[config.mk]
export PLATFORM = ihp-sg13g2
export DESIGN_NAME = onehot_stream_encoder
export DESIGN_NICKNAME = d
export VERILOG_FILES = /design/src/rtl/onehot_stream_encoder.sv
export SDC_FILE = /design/constraint.sdc
export NUM_CORES = 1
export LEC_CHECK = 0
export BUFFER_PORTS_ARGS = -buffer_cell sg13g2_buf_2
export CAP_MARGIN = 20
export CORE_AREA = 20 20 83 86
export DETAILED_ROUTE_END_ITERATION = 7
export DIE_AREA = 0 0 103 106
export RECOVER_POWER = 25
export SETUP_SLACK_MARGIN = 0.1
export SYNTH_ARGS = -nofsm -noshare
export SYNTH_HDL_FRONTEND = slang
export SYNTH_SLANG_ARGS = --single-unit
export TNS_END_PERCENT = 1
[constraint.sdc]
create_clock -name clk -period 1.07 [get_ports clk]
set_clock_uncertainty 0.05 [all_clocks]
set_input_delay 0.107 -clock clk [delete_from_list [all_inputs] [get_ports clk]]
set_output_delay 0.107 -clock clk [all_outputs]
set_load 0.02 [all_outputs]
[src/rtl/onehot_stream_encoder.sv]
// onehot_stream_encoder
// Accepts an N-bit vector over a valid/ready handshake and replays the
// binary index of every set bit, lowest index first, one code per output
// handshake. out_last marks the final code of each vector. Outputs depend
// only on registered state, so there is no input-to-output combinational path.
module onehot_stream_encoder #(
  parameter int N = 8,
  parameter int W = 3
) (
  input  logic         clk,
  input  logic         rst_n,
  input  logic         in_valid,
  output logic         in_ready,
  input  logic [N-1:0] in_vec,
  output logic         out_valid,
  input  logic         out_ready,
  output logic [W-1:0] out_code,
  output logic         out_last
);

  typedef enum logic {
    IDLE = 1'b0,
    EMIT = 1'b1
  } state_e;

  state_e         state_q, state_d;
  logic [N-1:0]   pending_q, pending_d;

  // Priority encoder: bit 0 has the highest priority, so scan downward and
  // let the lowest set bit overwrite. An all-zero vector yields index 0.
  function automatic logic [W-1:0] lowest_index(input logic [N-1:0] v);
    logic [W-1:0] idx;
    idx = '0;
    for (int i = N - 1; i >= 0; i--) begin
      if (v[i]) idx = W'(i);
    end
    return idx;
  endfunction

  // True when exactly one bit of v is set (zero is not single).
  function automatic logic is_single(input logic [N-1:0] v);
    return (v != '0) && ((v & (v - N'(1))) == '0);
  endfunction

  // In IDLE pending is always zero, so these reduce to the required
  // qualified-zero outputs without extra gating.
  assign in_ready  = (state_q == IDLE);
  assign out_valid = (state_q == EMIT);
  assign out_code  = lowest_index(pending_q);
  assign out_last  = is_single(pending_q);

  // Next-state logic: load a vector in IDLE, retire the lowest set bit per
  // output handshake in EMIT.
  always_comb begin
    state_d   = state_q;
    pending_d = pending_q;
    if (state_q == IDLE) begin
      if (in_valid) begin
        pending_d = in_vec;
        state_d   = (in_vec != '0) ? EMIT : IDLE;
      end
    end else begin
      if (out_ready) begin
        // v & (v-1) clears exactly the lowest set bit, i.e. the one being emitted.
        pending_d = pending_q & (pending_q - N'(1));
        if (out_last) state_d = IDLE;
      end
    end
  end

  // State and pending registers; reset abandons any in-flight vector at once.
  always_ff @(posedge clk or negedge rst_n) begin
    if (!rst_n) begin
      state_q   <= IDLE;
      pending_q <= '0;
    end else begin
      state_q   <= state_d;
      pending_q <= pending_d;
    end
  end

endmodule

# Word-level counts from Yosys, hierarchy flattened
# Cells that the tools add are included.
dict set report classes {
  reduce_logical 6
  bitwise_logic 2
  addsub 1
  eq_ne 1
  mux 16
}
# cell count
set ops {}
lappend ops {{two-way mux 3 bit} 8}
lappend ops {{two-way mux 8 bit} 3}
lappend ops {{nonzero test 8 bit} 2}
lappend ops {{bitwise AND 8 bit} 1}
lappend ops {{logical NOT 8 bit} 1}
lappend ops {{subtractor 8 x 1 -> 8 bit (second input constant)} 1}
lappend ops {{two-way mux 1 bit} 5}
lappend ops {{inequality test 2 bit (second input constant)} 1}
lappend ops {{AND reduction 2 bit} 1}
lappend ops {{nonzero test 2 bit} 1}
lappend ops {{logical AND 1 bit} 1}
lappend ops {{NOT 1 bit} 1}
dict set report totals {
  ff_bits 9
  wordCells 28
}

# Longest topological paths before layout
# Gate-level depths: netlist of the first run.
dict set report depth {
  depth_word 8
  depth_mapped 4
}

# Least setup slack after synthesis of the first run
# No wires, ideal clock.
dict set report synth_timing {
  path_kind {flip-flop to output port}
  startpoint {reg pending_q[0]}
  endpoint {out out_last}
  stages_incl_launch_ff 5
  arrival_time_ns 0.764
  n_path_buf 0
  path_slack_ns 0.149
  path_cell_list {dfrbpq_1 -> nor3_2 -> a21o_1 -> nand4_1 -> and2_1}
}
dict set report synth_via {
  elab_chain_cells 4
}
# item line_no
set synth_lines {}
lappend synth_lines {{from (decl)} 27} ;# logic [N-1:0] pending_q, pending_d;
lappend synth_lines {{from (signal assigned)} 78} ;# pending_q <= pending_d;
lappend synth_lines {{subtractor 8 x 1 -> 8 bit} 42} ;# return (v != '0) && ((v & (v - N'(1))) == '0);
lappend synth_lines {{bitwise AND 8 bit} 42}
lappend synth_lines {{logical NOT 8 bit} 42}
lappend synth_lines {{logical AND 1 bit *} 42}
lappend synth_lines {{to (decl)} 18} ;# output logic out_last
# Every way passes the cells marked *; elsewhere a longest branch is shown, timed or not.

# Worst setup path in the final report of the first run
dict set report layout_timing {
  startpoint {reg pending_q[3]}
  endpoint {reg state_q, in the netlist out_valid}
}
dict set report layout_via {
  elab_chain_cells 7
}
# item line_no
set layout_lines {}
lappend layout_lines {{subtractor 8 x 1 -> 8 bit} 42}
lappend layout_lines {{bitwise AND 8 bit} 42}
lappend layout_lines {{logical NOT 8 bit} 42}
lappend layout_lines {{logical AND 1 bit *} 42}
lappend layout_lines {{two-way mux 1 bit *} 66} ;# if (out_last) state_d = IDLE;
lappend layout_lines {{two-way mux 1 bit *} 63} ;# if (out_ready) begin
lappend layout_lines {{two-way mux 1 bit *} 57} ;# if (state_q == IDLE) begin
lappend layout_lines {{named net state_d} 26} ;# state_e state_q, state_d;
lappend layout_lines {{to (signal assigned)} 77} ;# state_q <= state_d;
lappend layout_lines {{to (decl)} 26}
# The timed path passes the listed nets; every way through them passes the cells marked *.
# A chain may end at the register's enable or synchronous reset.

==> results of run 1 <==
==> per-layer routing <==
layer | global-route usage | up-vias | wire length [microns]
Metal1 | - | 398 | -
Metal2 | 0.0984 | 344 | 1640
Metal3 | 0.0606 | 21 | 1220
Metal4 | 0 | 0 | 79
Metal5 | 0 | - | 0
==> logic make-up after synthesis <==
group / count (synthesis) / synth area share
AOI/OAI and AO/OA: 31 / 0.249
buffers and inverters: 8 / 0.0410
DFF: 9 / 0.383
muxes: 2 / 0.0315
and+or+nand+nor: 37 / 0.295
==> repair_timing <==
item                                    4_1_cts  5_1_grt
pin swaps                                    11        8
endpoints found under the setup margin        6       10
resized for setup                            12        5
cloned                                        0        0
setup buffers                                 8        4
==> flip-flops by register name (all words and copies together) (netlist names) <==
register	flops
out_valid	1
pending_q	8
==> worst max-delay path: cells and delay by family (launching register included) <==
family                 cells  cell delay (ns)
AOI/OAI and AO/OA          1             0.05
buffers and inverters      5             0.41
DFF                        1             0.22
and+or+nand+nor            3             0.32
==> Yosys cell counts <==
master	count
nor2_2	2
nand4_1	5
nand2b_1	3
nand2_1	10
a21oi_1	17
dfrbpq_1	9
inv_1	6
a21o_1	1
mux2_1	2
o21ai_1	12
and2_1	1
nor3_2	1
nor2b_1	3
nor2_1	5
a22oi_1	1
nor3_1	1
buf_1	2
nand3_1	2
nand3b_1	1
nor4_1	2
or3_1	1
==> worst paths after layout <==
check	startpoint	endpoint	slack (ns)	cells past startpoint
hold reg to reg	pending_q[2]	pending_q[2]	0.30	2
setup / recovery	pending_q[3]	out_valid	-0.1	9
min in group asynchronous	rst_n	pending_q[3]	0.16	1
hold / removal	in_vec[6]	pending_q[6]	0.11	3
max in group asynchronous	rst_n	pending_q[1]	0.59	2
setup reg to reg	pending_q[3]	out_valid	-0.1	9
==> where the power goes <==
group | internal (uW) | switching [uW] | total (uW)
clock | 58.6 | 77.7 | 136
sequential | 658 | 121 | 779
combinational | 618 | 603 | 1220
==> placed cells by master, fill, tap and decap left out, drive strengths merged, types with 3 or more instances in the layout <==
cell type,instances
a21oi,17
buf,40
dfrbpq,9
inv,7
nand2,10
nand2b,3
nand4,5
nor2,7
nor2b,3
o21ai,12
==> per-stage QoR <==
step,TNS (ns),cells
floorplan,0,87
global placement,0,110
detailed placement,0,110
CTS,-0.0344,122
global route,-0.465,126
finish,-0.179,126
==> layout make-up <==
class / instances / area, sq um
Clock inverter: 1 / 5.44
Timing Repair Buffer: 37 / 367
Multi-Input combinational cell: 70 / 671
Fill cell: 246 / 2210
Clock buffer: 3 / 27.2
Sequential cell: 9 / 455
Inverter: 6 / 34.5
==> flow_summary.ini, run 1 <==
[outcome]
outcome = finished with violations
violations = setup timing

[grt]
grt_first_pass_wirelength_microns = 4590
grt_pass1_vias = 721
grt_max_degree = 9
grt_overflow = 0
antenna_found_initial = 0
grtUsageTotal = 0.0383

[placed_design]
placed_area_sq_um = 1350
finalWeightedCongestion = 0.522
port_buffers = 17
dp_slack_ns = 0.0412
post-dp-hpwl_microns = 2230

[sta]
hold_violations = 0
drv_fanout = 0
worst-slew-pin-transition_ns = 0.179
finalSetupViolations = 3
fmax_ghz = 0.856
finalCriticalPeriod_ns = 1.17
fin_hold_ws_ns = 0.114
post-route-period-util = 1.09
timing.slew.headroom = 0.929
rsz0062_at_grt = yes
slew_violations = 0
fin_ws_ns = -0.0983

[floorplan]
die-area_sq_um = 10900
ios = 18
rows = 16
coreArea_sq_um = 3770
initial_core_util = 0.305
die_x_microns = 103
die_y_microns = 106
nWellTaps = 0

[power]
powerDensity_nw_per_um2 = 1370
max-vdd-ir-drop_mv = 10.2
power_uw = 2140
leakagePower_uw = 0.145

[setup_path]
startpoint_type = flop
max_stage_delay_ns = 0.22
path_cells = buf_1, nor3_1, nand4_1, nand4_1, buf_1, buf_1, buf_1, buf_1, a22oi_1
criticalPathCategory = reg2reg
cp_slowest_cell = dfrbpq_2
required_ns = 1.06
worst_path_most_repeated_cell = buf_1
cp_max_fo = 5
crit_path_end_kind = flop
critPathArrivalTime_ns = 1.16

[clock_network]
cts_hold_buf = 0
clock_latency_ns = 0.16
clockBufferDepth = 2
cts_buffers = 3
htreeDepth = 1
clk_pin_slew_ns = 0.06
cts.sinks = 9
cts_tree = done
cts_root_buf = buf_2

[detailed_routing]
viasPerCell = 6.06
wl_per_cell_microns = 23.3
ant_nets = 0
drt_wl_total_microns = 2930
drcViolationCount = 0
drt_iter0_drc = 75
drt-pass1-iter-count = 4
num_vias = 763

[yosys]
yosysSeqAreaShare = 0.383
synth_top_area_share = 0.383
synth_cells = 87
ys_warn_count = 1
syn_area_sq_um = 1150
syn-num-nets = 99
synth_area_leaders = dfrbpq_1 (38%), a21oi_1 (13%), o21ai_1 (9.5%), nand2_1 (6.3%), nand4_1 (4.7%)
synth.distinct_cells = 21
avgSynthCellArea_sq_um = 13.2
synth_top_cell_by_area = dfrbpq_1
synth-seq-cells = 9

[hold_path]
hp-class = in2reg

[job]
max_cap_violations = 0

[final_layout]
utilization = 0.413
design_area_sq_um = 1560
drive_gt1_frac = 0.310
diodes = 0
nets = 139
synthToLayoutAreaGrowth_pct = 35.6
No activity file was read; power rests on OpenSTA's default activity.
==> run 2: changes to the inputs <==
--- a/config.mk
+++ b/config.mk
@@ -10,7 +10,6 @@
 export CORE_AREA = 20 20 83 86
 export DETAILED_ROUTE_END_ITERATION = 7
 export DIE_AREA = 0 0 103 106
-export RECOVER_POWER = 25
 export SETUP_SLACK_MARGIN = 0.1
 export SYNTH_ARGS = -nofsm -noshare
 export SYNTH_HDL_FRONTEND = slang
==> flow_summary.ini, run 2 (synthesized netlist as in run 1, its figures left out) <==
[power]
powerDensity_nw_per_um2 = 1370
leakagePower_uw = 0.145
power_uw = 2140
max-vdd-ir-drop_mv = 10.2

[final_layout]
regMostFlops = pending_q
most-common-layout-cells = buf_2 (22), a21oi_1 (16), buf_1 (14)
drive_gt1_frac = 0.317
fillCellCount = 247
largest_reg_flops = 8
synthToLayoutAreaGrowth_pct = 35.8
nets = 139
utilization = 0.414
diodes = 0
mostFrequentLayoutCell = buf_2

[clock_network]
cts_root_buf = buf_2
cts_hold_buf = 0
clock_latency_ns = 0.16
cts_buffers = 3
cts_tree = done
clockBufferDepth = 2
cts.sinks = 9
htreeDepth = 1
clk_pin_slew_ns = 0.06

[outcome]
violations = setup timing
outcome = finished with violations

[sta]
finalCriticalPeriod_ns = 1.17
worst-slew-pin-transition_ns = 0.179
slew_violations = 0
fmax_ghz = 0.856
fin_ws_ns = -0.0983
drv_fanout = 0
rsz0062_at_grt = yes
post-route-period-util = 1.09
timing.slew.headroom = 0.929
finalSetupViolations = 3
hold_violations = 0

[floorplan]
die-area_sq_um = 10900
die_x_microns = 103
ios = 18
die_y_microns = 106
rows = 16
initial_core_util = 0.305
coreArea_sq_um = 3770
nWellTaps = 0

[setup_path]
crit_path_end_kind = flop
cp_max_fo = 5
r2r_slack_ns = -0.1
cp_slowest_cell = dfrbpq_2
criticalPathCategory = reg2reg
required_ns = 1.06
max_stage_delay_ns = 0.22
path_cells = buf_1, nor3_1, nand4_1, nand4_1, buf_1, buf_1, buf_1, buf_1, a22oi_1
worst_path_most_repeated_cell = buf_1
critPathArrivalTime_ns = 1.16
startpoint_type = flop

[grt]
grt_max_degree = 9
grt_overflow = 0
antenna_found_initial = 0
grtUsageTotal = 0.0383
grt_pass1_vias = 721
grt_first_pass_wirelength_microns = 4590

[placed_design]
post-dp-hpwl_microns = 2230
finalWeightedCongestion = 0.522
dp_slack_ns = 0.0412
port_buffers = 17

[detailed_routing]
drt-pass1-iter-count = 4
drt_wl_total_microns = 2940
drt_iter0_drc = 71
num_vias = 763
drcViolationCount = 0
viasPerCell = 6.06
ant_nets = 0
wl_per_cell_microns = 23.3

[hold_path]
hp-class = in2async

[job]
max_cap_violations = 0
==> run 2: cell type report <==
| cell class | instances | area [sq um] | area share |
|---|---|---|---|
| clock inverters | 1 | 5.44 | 0.00348 |
| inverters | 6 | 34.5 | 0.0221 |
| clock buffers | 3 | 27.2 | 0.0174 |
| multi-input cells | 70 | 671 | 0.430 |
| repair buffers | 37 | 368 | 0.236 |
| flip-flops and latches | 9 | 455 | 0.292 |
==> run 2: final timing paths <==
check                              from           end  depth (start not counted)
min reg2reg                pending_q[2]  pending_q[2]                          2
max in group asynchronous         rst_n  pending_q[1]                          2
max                        pending_q[3]     out_valid                          9
max reg2reg                pending_q[3]     out_valid                          9
min in group clk              in_vec[6]  pending_q[6]                          3
min                               rst_n  pending_q[3]                          1
==> run 2: critical path, delay by kind of cell (launching register included) <==
| kind | cells | cell delay (ns) |
|---|---|---|
| AND/OR/NAND/NOR | 3 | 0.32 |
| AO/OA/AOI/OAI | 1 | 0.05 |
| buffers and inverters | 5 | 0.41 |
| flip-flops | 1 | 0.22 |
==> run 2: timing repair <==
item | CTS | global route
setup endpoints to repair | 6 | 10
setup buffers | 8 | 4
gates resized for setup | 12 | 5
pin swaps | 11 | 8
==> run 2: power by group <==
| group | internal [uW] | switching [uW] | total (uW) |
|---|---|---|---|
| Sequential | 658 | 121 | 779 |
| Combinational | 618 | 603 | 1220 |
| Clock | 58.6 | 77.7 | 136 |
==> run 2: per-stage QoR <==
stage	cell area, sq um	std cells	hold WS [ns]	setup TNS (ns)
2_1_floorplan	1150	87	0.154	0
3_3_place_gp	1350	110	0.275	0
3_5_place_dp	1350	110	0.273	0
4_1_cts	1510	122	0.101	-0.0344
5_1_grt	1560	126	0.0890	-0.465
6_report	1560	126	0.103	-0.179
==> run 2: layer usage <==
layer	track usage	vias up	routed length, microns
Metal1	-	398	-
Metal2	0.0984	344	1640
Metal3	0.0606	21	1220
Metal4	0	0	79
Metal5	0	-	0
==> run 3: changes to the inputs <==
==> constraint.sdc (replaced) <==
create_clock -name clk -period 1.2 [get_ports clk]
set_clock_uncertainty 0.05 [all_clocks]
set_input_delay 0.12 -clock clk [delete_from_list [all_inputs] [get_ports clk]]
set_output_delay 0.12 -clock clk [all_outputs]
set_load 0.02 [all_outputs]
==> flow_summary.ini, run 3 (synthesized netlist as in run 1, its figures left out) <==
[sta]
hold_violations = 0
worst-slew-pin-transition_ns = 0.225
finalSetupViolations = 0
finalCriticalPeriod_ns = 1.17
tns_ns = 0
timing.slew.headroom = 0.910
fmax_ghz = 0.857
fin_hold_ws_ns = 0.0837
rsz0062_at_grt = yes
post-route-period-util = 0.973
slew_violations = 0
drv_fanout = 0

[final_layout]
finalNonFillerCells = 124
nets = 137
most-common-layout-cells = buf_2 (24), a21oi_1 (17), buf_1 (14)
diodes = 0
regMostFlops = pending_q
largest_reg_flops = 8
synthToLayoutAreaGrowth_pct = 27.9
mostFrequentLayoutCell = buf_2
drive_gt1_frac = 0.258

[detailed_routing]
wl_metal4_microns = 102
ant_nets = 0
drt_wl_total_microns = 2720
drt-metal2-wl_microns = 1490
wl_per_cell_microns = 22.0
drt-pass1-iter-count = 4
drt_iter0_drc = 49
viasPerCell = 6.06
wl_metal3_microns = 1130
num_vias = 751
drcViolationCount = 0

[clock_network]
cts_root_buf = buf_2
htreeDepth = 1
clockBufferDepth = 2
clk_pin_slew_ns = 0.06
cts_tree = done
cts_buffers = 3
cts_hold_buf = 0
clock_latency_ns = 0.16
cts.sinks = 9

[grt]
antenna_found_initial = 0
grt_pass1_vias = 728
grtUsageTotal = 0.0354
grt_overflow = 0
grt_first_pass_wirelength_microns = 4330
grt_max_degree = 9

[setup_path]
startpoint_type = flop
criticalPathCategory = reg2out
cp_max_fo = 3
path_buf_inv = 2
crit_family = simple AND/OR/NAND/NOR gates
critPathArrivalTime_ns = 1.00
cp_slowest_cell = dfrbpq_2
crit_path_end_kind = output pin
max_stage_delay_ns = 0.20
required_ns = 1.03
path_cells = nor3_2, buf_2, nand4_1, nand4_1, and2_1, buf_2

[power]
p_seq_frac = 0.402
powerDensity_nw_per_um2 = 1140
switchingPower_uw = 649
max-vdd-ir-drop_mv = 7.01
swShare = 0.386
power_frac_comb = 0.525
leakagePower_uw = 0.148
p_int_uw = 1030
power_uw = 1680
clkPwrFrac = 0.073

[floorplan]
coreArea_sq_um = 3770
nWellTaps = 0
die_y_microns = 106
ios = 18
rows = 16
die_x_microns = 103
die-area_sq_um = 10900
initial_core_util = 0.305

[placed_design]
placed_cells = 106
post-dp-hpwl_microns = 2060
port_buffers = 17
finalWeightedCongestion = 0.506

[hold_path]
hp-class = in2async

[outcome]
outcome = completed

[job]
max_cap_violations = 0
## run 3: changes by cell type in the layout (fill, tap and decap cells not counted)
cell and change:
buf_8 -4, dfrbpq_2 -4, a21oi_2 -1, inv_2 -1
buf_2 +2, inv_1 +1, dfrbpq_1 +4, a21oi_1 +1
## run 3: final cells by class
cell class	instances	area, sq um
Multi-Input combinational cell	70	666
Inverter	6	32.7
Fill cell	254	2300
Clock buffer	3	27.2
Timing Repair Buffer	35	292
Clock inverter	1	5.44
Sequential cell	9	448
## run 3: final timing paths
kind	end	slack, ns	cells past startpoint	start
max	out_last	0.03	6	pending_q[0]
min	pending_q[4]	0.08	1	rst_n
max reg2reg	out_valid	0.07	9	pending_q[0]
min reg2reg	pending_q[3]	0.31	2	pending_q[3]
max in group asynchronous	pending_q[2]	0.73	2	rst_n
min in group clk	pending_q[6]	0.12	3	in_vec[6]
## run 3: repair_timing
| action | 4_1_cts | 5_1_grt |
|---|---|---|
| resized for setup | 3 | 3 |
| endpoints found under the setup margin | 1 | 6 |
| pin swaps | 4 | 3 |
| setup buffers | 13 | 1 |
## run 3: power by group through the flow
stage / clock network [uW] / registers [uW] / logic (uW)
2_1_floorplan: 0 / 666 / 488
3_3_place_gp: 0 / 676 / 718
3_5_place_dp: 0 / 681 / 720
4_1_cts: 124 / 669 / 860
5_1_grt: 142 / 687 / 982
6_report: 123 / 676 / 884
## run 3: through the flow
stage / instance area [sq um] / setup slack, ns / util
after floorplan: 1150 / 0.266 / -
after global placement: 1320 / 0.171 / 0.350
after detailed placement: 1320 / 0.134 / 0.350
after CTS: 1460 / 0.0557 / 0.386
after global routing: 1470 / -0.0333 / 0.390
final: 1470 / 0.0327 / 0.390
## run 3: routing by layer
layer	global-route usage	part of all wire
Metal5	0	0
Metal4	0	0.037
Metal3	0.0560	0.42
Metal2	0.0910	0.55
